[config.mk]
export PLATFORM = ihp-sg13g2
export DESIGN_NAME = dvs_aer_rx_param
export DESIGN_NICKNAME = d
export VERILOG_FILES = /design/src/rtl/dvs_aer_rx_param.sv
export SDC_FILE = /design/constraint.sdc
export NUM_CORES = 1
export LEC_CHECK = 0
export BUFFER_PORTS_ARGS = -buffer_cell sg13g2_buf_4
export CAP_MARGIN = 20
export CORE_ASPECT_RATIO = 1.75
export CORE_UTILIZATION = 50
export DETAILED_ROUTE_END_ITERATION = 6
export PLACE_DENSITY_LB_ADDON = 0.1
export SLEW_MARGIN = 20
export SYNTH_ARGS = -nofsm -noshare
export SYNTH_HDL_FRONTEND = slang
export SYNTH_SLANG_ARGS = --single-unit
[constraint.sdc]
create_clock -name clk -period 5.2 [get_ports clk]
set_clock_uncertainty 0.1 [all_clocks]
set_input_delay 1.04 -clock clk [delete_from_list [all_inputs] [get_ports clk]]
set_output_delay 1.04 -clock clk [all_outputs]
set_load 0.1 [all_outputs]
[src/rtl/dvs_aer_rx_param.sv]
// DVS camera AER receiver: synchronizes the asynchronous AER bus, runs the 4-phase
// REQ/ACK handshake and queues timestamped {x, y, ts, pol} events in a show-ahead FIFO.
module dvs_aer_rx_param #(
  parameter int AER_BITS     = 10,
  parameter int X_BITS       = 9,
  parameter int Y_BITS       = 8,
  parameter int TS_BITS      = 32,
  parameter int TS_DIV       = 10,
  parameter int SETUP_CYCLES = 3,
  parameter int SYNC_STAGES  = 2,
  parameter int FIFO_DEPTH   = 8
) (
  input  logic                          clk,
  input  logic                          rst,
  input  logic [AER_BITS-1:0]           aer,
  input  logic                          xsel,
  input  logic                          req,
  output logic                          ack,
  input  logic                          cfg_drop_on_full,
  output logic                          ev_valid,
  input  logic                          ev_ready,
  output logic [X_BITS-1:0]             ev_x,
  output logic [Y_BITS-1:0]             ev_y,
  output logic [TS_BITS-1:0]            ev_ts,
  output logic                          ev_pol,
  output logic [$clog2(FIFO_DEPTH):0]   fifo_level,
  output logic [15:0]                   drop_count
);

  localparam int SW    = AER_BITS + 2;
  localparam int PTR_W = $clog2(FIFO_DEPTH);
  localparam int LVL_W = PTR_W + 1;
  localparam int PS_W  = (TS_DIV > 1) ? $clog2(TS_DIV) : 1;
  localparam int CNT_W = (SETUP_CYCLES > 0) ? $clog2(SETUP_CYCLES + 1) : 1;
  localparam int EV_W  = X_BITS + Y_BITS + TS_BITS + 1;

  typedef enum logic [1:0] {IDLE, SETUP, ACK} state_t;

  // Handshake: the camera holds aer/xsel stable from req rise until it sees ack;
  // ack stays high until the synced req falls. Consumer side: pop on ev_valid & ev_ready.

  logic [SYNC_STAGES-1:0][SW-1:0] sync_q, sync_d;
  logic                           req_s, xsel_s;
  logic [AER_BITS-1:0]            aer_s;

  state_t               state_q, state_d;
  logic [CNT_W-1:0]     cnt_q, cnt_d;
  logic [PS_W-1:0]      ps_q, ps_d;
  logic [TS_BITS-1:0]   us_q, us_d;
  logic [Y_BITS-1:0]    y_q, y_d;
  logic [TS_BITS-1:0]   ts_q, ts_d;
  logic [15:0]          drop_q, drop_d;
  logic [PTR_W-1:0]     wr_ptr_q, wr_ptr_d, rd_ptr_q, rd_ptr_d;
  logic [LVL_W-1:0]     level_q, level_d;
  logic [EV_W-1:0]      mem_q [FIFO_DEPTH];
  logic [EV_W-1:0]      push_data, head;
  logic                 push, pop, full;

  // req, xsel and aer share one chain so they emerge on the same cycle.
  always_comb begin
    sync_d = {sync_q[SYNC_STAGES-2:0], {req, xsel, aer}};
  end
  assign {req_s, xsel_s, aer_s} = sync_q[SYNC_STAGES-1];

  always_comb begin
    ps_d = ps_q + PS_W'(1);
    us_d = us_q;
    if (ps_q == PS_W'(TS_DIV - 1)) begin
      ps_d = '0;
      us_d = us_q + TS_BITS'(1);
    end
  end

  assign full      = (level_q == LVL_W'(FIFO_DEPTH));
  assign push_data = {aer_s[X_BITS:1], y_q, ts_q, aer_s[0]};

  always_comb begin
    state_d = state_q;
    cnt_d   = cnt_q;
    y_d     = y_q;
    ts_d    = ts_q;
    drop_d  = drop_q;
    push    = 1'b0;
    case (state_q)
      IDLE: begin
        if (req_s) begin
          state_d = SETUP;
          cnt_d   = CNT_W'(SETUP_CYCLES);
        end
      end
      SETUP: begin
        if (cnt_q != '0) begin
          cnt_d = cnt_q - CNT_W'(1);
        end else if (!xsel_s) begin
          y_d     = aer_s[Y_BITS-1:0];
          ts_d    = us_q;
          state_d = ACK;
        end else if (!full) begin
          push    = 1'b1;
          state_d = ACK;
        end else if (cfg_drop_on_full) begin
          if (drop_q != 16'hFFFF) drop_d = drop_q + 16'd1;
          state_d = ACK;
        end
        // Full in stall mode: hold here with ack low until space appears.
      end
      ACK: begin
        if (!req_s) state_d = IDLE;
      end
      default: state_d = IDLE;
    endcase
  end

  assign ev_valid = (level_q != '0);
  assign pop      = ev_valid & ev_ready;

  always_comb begin
    wr_ptr_d = wr_ptr_q + PTR_W'(push);
    rd_ptr_d = rd_ptr_q + PTR_W'(pop);
    level_d  = level_q + LVL_W'(push) - LVL_W'(pop);
  end

  always_ff @(posedge clk or posedge rst) begin
    if (rst) begin
      sync_q   <= '0;
      state_q  <= IDLE;
      cnt_q    <= '0;
      ps_q     <= '0;
      us_q     <= '0;
      y_q      <= '0;
      ts_q     <= '0;
      drop_q   <= '0;
      wr_ptr_q <= '0;
      rd_ptr_q <= '0;
      level_q  <= '0;
    end else begin
      sync_q   <= sync_d;
      state_q  <= state_d;
      cnt_q    <= cnt_d;
      ps_q     <= ps_d;
      us_q     <= us_d;
      y_q      <= y_d;
      ts_q     <= ts_d;
      drop_q   <= drop_d;
      wr_ptr_q <= wr_ptr_d;
      rd_ptr_q <= rd_ptr_d;
      level_q  <= level_d;
    end
  end

  always_ff @(posedge clk) begin
    if (push) mem_q[wr_ptr_q] <= push_data;
  end

  // Outputs read zero whenever the FIFO is empty, so stale entries never leak out.
  always_comb begin
    head = ev_valid ? mem_q[rd_ptr_q] : '0;
  end

  assign {ev_x, ev_y, ev_ts, ev_pol} = head;
  assign ack        = (state_q == ACK);
  assign fifo_level = level_q;
  assign drop_count = drop_q;

endmodule

==> impl_metrics.py, run 1 <==
metrics = {
    "run_status": {
        "outcome": "finished, violations left",
        "violations": "max-fanout violations",
    },
    "setup_path": {
        "crit_fanout": 8,
        "endpoint_kind": "primary output",
        "cp-start-kind": "flop",
        "worst_ep_required_time_ps": 4060,
        "crit_arrival_ps": 2330,
        "path_class": "reg2out",
    },
    "logic_synthesis": {
        "synthFlopType": "dfrbpq_1",
        "synthCells": 1641,
        "syn_area_per_cell_um2": 26.7,
        "synth_seq_cells": 530,
        "synthesis.yosys.warnings": 1,
        "ys_types": 34,
        "synth_seq_area_share_pct": 59.2,
        "syn-cell-area_um2": 43900,
    },
    "global_routing": {
        "grt_pass1_vias": 14800,
        "antenna_found_initial": 0,
        "grt_pass1_wl_mm": 113,
        "grt_max_degree": 17,
        "grtUsageTotal_pct": 8.73,
        "grt_overflow_total": 0,
    },
    "sta": {
        "maxSlewViolCount": 0,
        "max_clock_freq_mhz": 288,
        "drv_fanout": 1,
        "slew_headroom_pct": 65.2,
        "fin_tns_setup_ps": 0,
        "finalHoldViolations": 0,
        "period_share_pct": 66.7,
        "setup_violations": 0,
        "final.min_clock_period_ps": 3470,
        "rsz0062_at_grt": "no",
        "setup_slack_ps": 1730,
        "worst_pin_slew_ps": 873,
    },
    "final_layout": {
        "nets": 2240,
        "areaGrowthSynthToFinish_pct": 17.6,
        "mostFrequentLayoutCells": "530 x dfrbpq_1, 443 x mux2_1, 400 x tiehi, 200 x buf_1, 100 x mux4_1",
        "drive_gt1_share_pct": 8.72,
        "design_area_um2": 51600,
        "num_antenna_cells": 0,
        "fillCellCount": 4150,
        "seq_area_um2": 26000,
        "multi_input_area_um2": 15400,
        "final_common_cell": "dfrbpq_1",
    },
    "cts": {
        "path_clk_slew_ps": 20,
        "post_cts_resized": 0,
        "cts-root-buf": "buf_16",
        "cts_hold_buf": 0,
        "numCtsBuffers": 84,
        "cts_tree": "built",
        "clk_latency_ps": 320,
        "clock_path_buffers": 3,
        "postCtsSetupBuffers": 0,
        "cts.sinks": 530,
        "htree_levels": 4,
    },
    "floorplanning": {
        "die_x_um": 259,
        "start_util_pct": 50.5,
        "dieArea_um2": 110000,
        "core_um2": 86900,
        "tap_cells": 0,
        "die_h_um": 427,
        "io_pins": 88,
        "num_rows": 103,
    },
    "min_path": {
        "hold_class": "reg2reg",
    },
    "detailed_routing": {
        "antenna_left": 0,
        "viasPerCell": 5.98,
        "drt_first_pass_iters": 6,
        "totalWireLength_mm": 73.0,
        "first_iter_violations": 635,
        "drcViolationCount": 0,
        "vias": 13400,
        "wire_per_inst_um": 32.7,
    },
    "pwr": {
        "power.static_leakage_nw": 2580,
        "powerDensity_nw_per_um2": 249,
        "ir_worst_vdd_uv": 6980,
    },
    "place": {
        "gp_congestion": 0.494,
        "place_area_um2": 47100,
        "dp_hpwl_mm": 53.6,
        "pre_cts_slack_ps": 2030,
        "io_buffers": 87,
    },
    "job": {
        "cap_violations": 0,
    },
}
final timing paths:
kind / startpoint / endpoint / slack (ps) / depth (start not counted)
min reg2reg: sync_d[12] / aer_s[0] / 90 / 0
max in group asynchronous: rst / ps_q[1] / 2950 / 6
min: sync_d[12] / aer_s[0] / 90 / 0
max: rd_ptr_q[2] / ev_ts[18] / 1730 / 7
min in group asynchronous: rst / req_s / 1040 / 2
max reg2reg: state_q[0] / mem_q[7][26] / 2480 / 9
synthesized netlist by cell type, types with 4 or more instances:
library cell,instances,area share (%)
mux4_1,100,8.7
nor3_1,6,0.12
nand2b_1,55,1.1
buf_16,5,0.52
a21oi_1,54,1.1
buf_2,22,0.46
nand3_1,21,0.43
xnor2_1,43,1.4
and2_1,8,0.17
mux2_1,443,18
inv_1,20,0.25
nor4_2,4,0.20
buf_4,17,0.56
xor2_1,10,0.33
o21ai_1,12,0.25
nor3_2,6,0.22
nand4_1,16,0.40
dfrbpq_1,530,59
buf_1,107,1.8
buf_8,38,2.0
nand2_1,81,1.3
nor2_1,15,0.25
or4_1,5,0.17
layout make-up:
class                           instances  area share, %
Timing Repair Buffer                  287           5.26
Multi-Input combinational cell        901           29.9
Sequential cell                       530           50.4
Inverter                               20          0.211
Clock buffer                           98           8.62
Tie cell                              400           5.63
logic make-up after synthesis:
logic type,after synthesis,share of synthesized area (%)
simple gates,233,4.87
flops,530,59.2
other cells,1,0.0166
compound gates,72,1.53
buf+inv,209,5.60
xor+xnor,53,1.75
mux,543,27.0
registers in the layout (all words and copies together), names as in the netlist:
signal,flops
state_q,2
req_s,1
ts_q,32
aer_s,10
mem_q,400
cnt_q,2
ps_q,4
y_q,8
fifo_level,4
us_q,32
sync_d,12
sync_q,1
wr_ptr_q,3
rd_ptr_q,3
drop_count,16
metal layers:
layer   track usage [%]  up-vias  wire length [um]
Metal2             22.7     6151             42900
Metal3             13.0      106             29500
Metal1                -     7120                 -
Metal4           0.0228        2               648
Metal5                0        -                 2
worst max-delay path, stage by stage (launching register included):
cell and delay [ps]:
dfrbpq_1 290, buf_1 350, buf_1 360, buf_1 400, mux4_1 260, nand2b_1 60, a21oi_1 90, buf_4 190
power breakdown:
part | switching, mW | total, mW | internal, mW
registers | 0.188 | 6.36 | 6.17
clock network | 1.27 | 4.01 | 2.73
logic | 1.10 | 2.46 | 1.36
metrics by stage:
step	power (mW)	cells	util, %	hold slack, ps
2_1_floorplan	8.42	2040	-	83.6
3_3_place_gp	8.85	2138	54.2	83.8
3_5_place_dp	8.88	2138	54.2	84.2
4_1_cts	12.9	2236	59.3	91.5
5_1_grt	13.2	2236	59.3	93.9
6_report	12.8	2236	59.3	87.9
Power figures use the tool's default switching activity.
==> inputs of run 2 (changes only) <==
==> constraint.sdc (replaced) <==
create_clock -name clk -period 3.35 [get_ports clk]
set_clock_uncertainty 0.1 [all_clocks]
set_input_delay 0.67 -clock clk [delete_from_list [all_inputs] [get_ports clk]]
set_output_delay 0.67 -clock clk [all_outputs]
set_load 0.1 [all_outputs]
==> run 2 against run 1 <==
Compared with the run above: the run still ends with max-fanout violations unresolved; critical path depth stayed put; clock-buffer cell count unchanged; register-to-register slack lost 1500 ps; die area unchanged; worst hold slack improved by 0.90 ps; global-route usage grew 0.11 points; clock power increased by 55%; sequential power grew 55%.
==> impl_metrics.py, run 2 (synthesis gave the netlist of run 1 again) <==
metrics = {
    "detailed_routing": {
        "wire_per_inst_um": 32.7,
        "drt_first_pass_iters": 4,
        "vias": 13500,
        "metal4WireLength_mm": 1.07,
        "wl_metal3_mm": 29.6,
        "drcViolationCount": 0,
        "antenna_left": 0,
        "viasPerCell": 5.98,
        "totalWireLength_mm": 73.9,
        "first_iter_violations": 494,
        "metal2Wirelength_mm": 43.2,
    },
    "setup_path": {
        "cp_top_family": "buffers and inverters",
        "path_cells": "buf_2, buf_1, buf_1, mux4_1, nand2_1, a21oi_1, buf_4",
        "cp-start-kind": "flop",
        "endpoint_kind": "primary output",
        "cpPeakStageDelay_ps": 340,
        "timing.critical_path.buf_inv": 4,
        "crit_fanout": 8,
        "cp_slowest_cell": "dfrbpq_1",
        "worst_ep_required_time_ps": 2580,
        "path_class": "reg2out",
        "crit_arrival_ps": 1880,
        "cpMostUsedCell": "buf_1",
        "reg2reg_setup_slack_ps": 950,
    },
    "final_layout": {
        "drive_gt1_share_pct": 9.42,
        "fillCellCount": 4144,
        "design_area_um2": 51800,
        "num_antenna_cells": 0,
        "multi_input_area_um2": 15400,
        "final_core_util_pct": 59.6,
        "areaGrowthSynthToFinish_pct": 18.2,
        "largest_reg_flops": 400,
        "reg.largest.list": "mem_q (400), ts_q (32), us_q (32)",
        "final_common_cell": "dfrbpq_1",
        "nets": 2265,
        "mostFrequentLayoutCells": "530 x dfrbpq_1, 443 x mux2_1, 400 x tiehi, 207 x buf_1, 100 x mux4_1",
        "largest_register": "mem_q",
        "seq_area_um2": 26000,
    },
    "run_status": {
        "outcome": "finished, violations left",
        "violations": "max-fanout violations",
    },
    "floorplanning": {
        "dieArea_um2": 110000,
        "start_util_pct": 50.5,
        "tap_cells": 0,
        "die_x_um": 259,
        "num_rows": 103,
        "core_um2": 86900,
        "io_pins": 88,
        "die_h_um": 427,
    },
    "global_routing": {
        "grtUsageTotal_pct": 8.84,
        "grt_overflow_total": 0,
        "grt_pass1_wl_mm": 113,
        "antenna_found_initial": 0,
        "grt_pass1_vias": 15000,
        "grt_max_degree": 17,
    },
    "cts": {
        "numCtsBuffers": 84,
        "cts_hold_buf": 0,
        "clock_path_buffers": 3,
        "cts-root-buf": "buf_16",
        "post_cts_resized": 0,
        "htree_levels": 4,
        "cts.sinks": 530,
        "cts_tree": "built",
        "path_clk_slew_ps": 20,
        "postCtsSetupBuffers": 0,
        "clk_latency_ps": 330,
    },
    "sta": {
        "finalHoldViolations": 0,
        "final.min_clock_period_ps": 2650,
        "drv_fanout": 1,
        "rsz0062_at_grt": "no",
        "setup_slack_ps": 701,
        "slew_headroom_pct": 74.5,
        "worst_pin_slew_ps": 638,
        "maxSlewViolCount": 0,
        "period_share_pct": 79.1,
        "max_clock_freq_mhz": 378,
        "setup_violations": 0,
        "fin_tns_setup_ps": 0,
    },
    "place": {
        "dp_hpwl_mm": 54.5,
        "pre_cts_slack_ps": 936,
        "place_area_um2": 47400,
        "gp_congestion": 0.494,
        "io_buffers": 87,
    },
    "pwr": {
        "power.static_leakage_nw": 2570,
        "ir_worst_vdd_uv": 4810,
        "powerDensity_nw_per_um2": 385,
        "power_mw": 20.0,
    },
    "min_path": {
        "hold_class": "reg2reg",
    },
    "job": {
        "cap_violations": 0,
    },
}
-- run 2: cell types whose count changed in the layout (fill, tap and decap cells not counted) --
cell and delta:
buf_4 +4, buf_1 +7, buf_8 +2, buf_2 +12
-- run 2: where the power goes --
part	total [mW]	internal (mW)	switching, mW
Combinational	3.86	2.14	1.72
Clock	6.22	4.24	1.98
Sequential	9.88	9.58	0.301
-- run 2: final timing paths --
check | start | endpoint | cells after the start
min | sync_d[18] | aer_s[6] | 0
min reg2reg | sync_d[18] | aer_s[6] | 0
min in group asynchronous | rst | drop_count[14] | 3
max | rd_ptr_q[0] | ev_ts[3] | 7
max reg2reg | state_q[0] | mem_q[2][38] | 8
max in group asynchronous | rst | ts_q[21] | 5
-- run 2: area by class of cell --
cell class / count / area share (%)
clock buffers: 98 / 8.58
inverters: 20 / 0.210
multi-input cells: 901 / 29.8
flip-flops and latches: 530 / 50.1
tie cells: 400 / 5.60
repair buffers: 312 / 5.75
-- run 2: per-layer routing --
metal	global-route usage [%]	vias up	share of wire (%)
Metal2	23.1	6232	59
Metal4	0.125	0	1.4
Metal5	0	-	0
Metal1	-	7189	-
Metal3	12.9	110	40
-- run 2: stage by stage --
| stage | hold slack, ps | cells |
|---|---|---|
| after global routing | 88.4 | 2261 |
| after global placement | 84.7 | 2163 |
| final | 88.9 | 2261 |
| after detailed placement | 84.2 | 2163 |
| after CTS | 89.9 | 2261 |
| after floorplan | 83.6 | 2040 |
==> inputs of run 3 (changes only) <==
--- a/config.mk
+++ b/config.mk
@@ -5,6 +5,7 @@
 export SDC_FILE = /design/constraint.sdc
 export NUM_CORES = 1
 export LEC_CHECK = 0
+export ABC_AREA = 1
 export BUFFER_PORTS_ARGS = -buffer_cell sg13g2_buf_4
 export CAP_MARGIN = 20
 export CORE_ASPECT_RATIO = 1.75
==> constraint.sdc (replaced) <==
create_clock -name clk -period 2.4 [get_ports clk]
set_clock_uncertainty 0.1 [all_clocks]
set_input_delay 0.48 -clock clk [delete_from_list [all_inputs] [get_ports clk]]
set_output_delay 0.48 -clock clk [all_outputs]
set_load 0.1 [all_outputs]
==> run 3 against run 2 <==
Compared with the run above: flip-flop and latch count unchanged; setup slack got worse by 560 ps; die area decreased by 0.46%; final cell count increased by 47%; global-route usage increased by 0.77 points; worst hold slack improved by 1.1 ps; the run still ends with max-fanout violations unresolved; clock power increased by 39%; via count increased by 42%; sequential power increased by 40%; routed wire length increased by 9.8%; synthesized area decreased by 0.51%; design area increased by 3.7%; largest cell class unchanged.
==> impl_metrics.py, run 3 <==
metrics = {
    "run_status": {
        "outcome": "finished, violations left",
        "violations": "max-fanout violations",
    },
    "cts": {
        "cts.sinks": 530,
        "cts_hold_buf": 0,
        "htree_levels": 4,
        "clk_latency_ps": 320,
        "numCtsBuffers": 84,
        "clock_path_buffers": 3,
        "cts-root-buf": "buf_16",
        "path_clk_slew_ps": 20,
        "cts_tree": "built",
        "postCtsSetupBuffers": 0,
    },
    "setup_path": {
        "crit_arrival_ps": 1680,
        "cpPeakStageDelay_ps": 220,
        "path_cells": "inv_1, buf_8, buf_8, buf_2, buf_2, o21ai_1, o21ai_1, o21ai_1, a21oi_2, buf_8",
        "path_class": "reg2out",
        "endpoint_kind": "primary output",
        "cp_slowest_cell": "dfrbpq_2",
        "crit_fanout": 8,
        "cp-start-kind": "flop",
        "worst_ep_required_time_ps": 1820,
    },
    "final_layout": {
        "drive_gt1_share_pct": 9.11,
        "final_cells": 3326,
        "mostFrequentLayoutCells": "636 x o21ai_1, 529 x dfrbpq_1, 474 x nand2_1, 400 x tiehi, 269 x buf_1",
        "areaGrowthSynthToFinish_pct": 23.2,
        "final_core_util_pct": 62.0,
        "final_common_cell": "o21ai_1",
        "fillCellCount": 4447,
        "design_area_um2": 53700,
        "largest_reg_flops": 400,
        "reg.largest.list": "mem_q (400), ts_q (32), us_q (32)",
        "largest_register": "mem_q",
        "num_antenna_cells": 0,
        "nets": 3330,
    },
    "logic_synthesis": {
        "synth_seq_cells": 530,
        "post-synth-top-count-cell": "o21ai_1",
        "synth.top_cells.by_area": "dfrbpq_1 60%, o21ai_1 13%, nand2_1 7.9%, a21oi_1 3.6%, inv_1 2.5%",
        "synth_seq_area_share_pct": 59.5,
        "synthFlopType": "dfrbpq_1",
        "synth_commonest_cells": "636 x o21ai_1, 530 x dfrbpq_1, 474 x nand2_1, 200 x inv_1, 172 x a21oi_1",
        "ys_types": 31,
        "syn_area_per_cell_um2": 16.8,
        "syn-cell-area_um2": 43600,
        "synthCells": 2590,
        "synthDominantCellAreaShare_pct": 59.5,
        "yosysTopAreaCell": "dfrbpq_1",
        "synthesis.yosys.warnings": 1,
    },
    "detailed_routing": {
        "first_iter_violations": 890,
        "drcViolationCount": 0,
        "drt_first_pass_iters": 4,
        "totalWireLength_mm": 81.2,
        "vias": 19200,
        "viasPerCell": 5.77,
        "wire_per_inst_um": 24.4,
        "antenna_left": 0,
    },
    "floorplanning": {
        "io_pins": 88,
        "tap_cells": 0,
        "start_util_pct": 50.3,
        "core_um2": 86700,
        "die_x_um": 258,
        "die_h_um": 426,
        "num_rows": 103,
        "dieArea_um2": 110000,
    },
    "sta": {
        "worst_pin_slew_ps": 345,
        "period_share_pct": 94.0,
        "fin_tns_setup_ps": 0,
        "maxSlewViolCount": 0,
        "max_clock_freq_mhz": 443,
        "setup_violations": 0,
        "rsz0062_at_grt": "yes",
        "slew_headroom_pct": 86.2,
        "drv_fanout": 1,
        "finalHoldViolations": 0,
        "final.min_clock_period_ps": 2260,
    },
    "place": {
        "dp_hpwl_mm": 60.6,
        "place_area_um2": 49100,
        "place_inst": 3228,
        "gp_congestion": 0.487,
        "io_buffers": 87,
    },
    "global_routing": {
        "grt_max_degree": 17,
        "antenna_found_initial": 0,
        "grt_pass1_wl_mm": 128,
        "grt_pass1_vias": 19300,
        "busiest_layer": "Metal2",
        "grt_overflow_total": 0,
        "grt_use_metal3_pct": 13.9,
        "grtUsagemetal2_pct": 25.4,
        "grtUsageTotal_pct": 9.61,
        "metal4_usage_pct": 0.0610,
    },
    "job": {
        "cap_violations": 0,
    },
    "pwr": {
        "ir_worst_vdd_uv": 16800,
        "power.static_leakage_nw": 2380,
        "powerDensity_nw_per_um2": 586,
    },
    "min_path": {
        "hold_class": "reg2reg",
    },
}
==> run 3: changes by cell type after synthesis, moves of 71 or more <==
| cell | change |
|---|---|
| mux4_1 | -100 |
| nand2_1 | +393 |
| a21oi_1 | +118 |
| nor2_1 | +71 |
| mux2_1 | -393 |
| o21ai_1 | +624 |
| inv_1 | +180 |
==> run 3: final timing paths <==
kind                                    start       endpoint  slack (ps)  cells after the start
min in group asynchronous                 rst        ps_q[0]         360                      2
worst max-delay path              rd_ptr_q[2]        ev_y[6]         140                     10
max in group asynchronous                 rst    rd_ptr_q[1]        1290                      5
worst max register to register  drop_count[0]  drop_count[7]         280                     11
worst min register to register     sync_d[15]       aer_s[3]          90                      0
worst min-delay path               sync_d[15]       aer_s[3]          90                      0
==> run 3: where the power goes <==
part           internal, mW  switching [mW]
registers              13.4           0.379
logic                  2.83            6.20
clock network          5.92            2.75
total                  22.2            9.33
==> run 3: layout make-up <==
type                       count  area [um^2]  area share [%]
sequential                   530        26000            48.3
multi-input combinational   1656        15000            27.9
clock buffer                  98         4450            8.27
timing repair buffer         442         4350            8.10
tie                          400         2900            5.40
inverter                     200         1100            2.04
==> run 3: metal layers <==
layer	vias to the layer above	wire (um)
Metal1	10100	-
Metal4	2	1940
Metal3	354	31900
Metal5	-	3
Metal2	8735	47400
==> run 3: critical path: cells and delay by family (launching register included) <==
kind	cells	cell delay, ps
AOI/OAI and AO/OA	4	440
buffers and inverters	6	690
DFF	1	220
==> run 3: cells by family after synthesis <==
logic type	synth area share, %
buffers and inverters	6.31
AOI/OAI and AO/OA	18.1
xor gates and xnor gates	1.66
muxes	2.08
and+or+nand+nor	12.3
other	0.0166
DFF	59.5
==> run 3: what timing repair did <==
item / in CTS / in global routing
setup endpoints to repair: 32 / 41
gates cloned: 0 / 0
resized for setup: 12 / 42
==> run 3: metrics by stage <==
| stage | power (mW) | hold slack [ps] | setup WS [ps] |
|---|---|---|---|
| after floorplan | 19.9 | 83.6 | 48.7 |
| after global placement | 22.5 | 83.8 | 284 |
| after detailed placement | 22.7 | 84.2 | 260 |
| after CTS | 31.4 | 83.1 | 20.2 |
| after global routing | 32.7 | 66.2 | -36.5 |
| final | 31.5 | 90.0 | 143 |
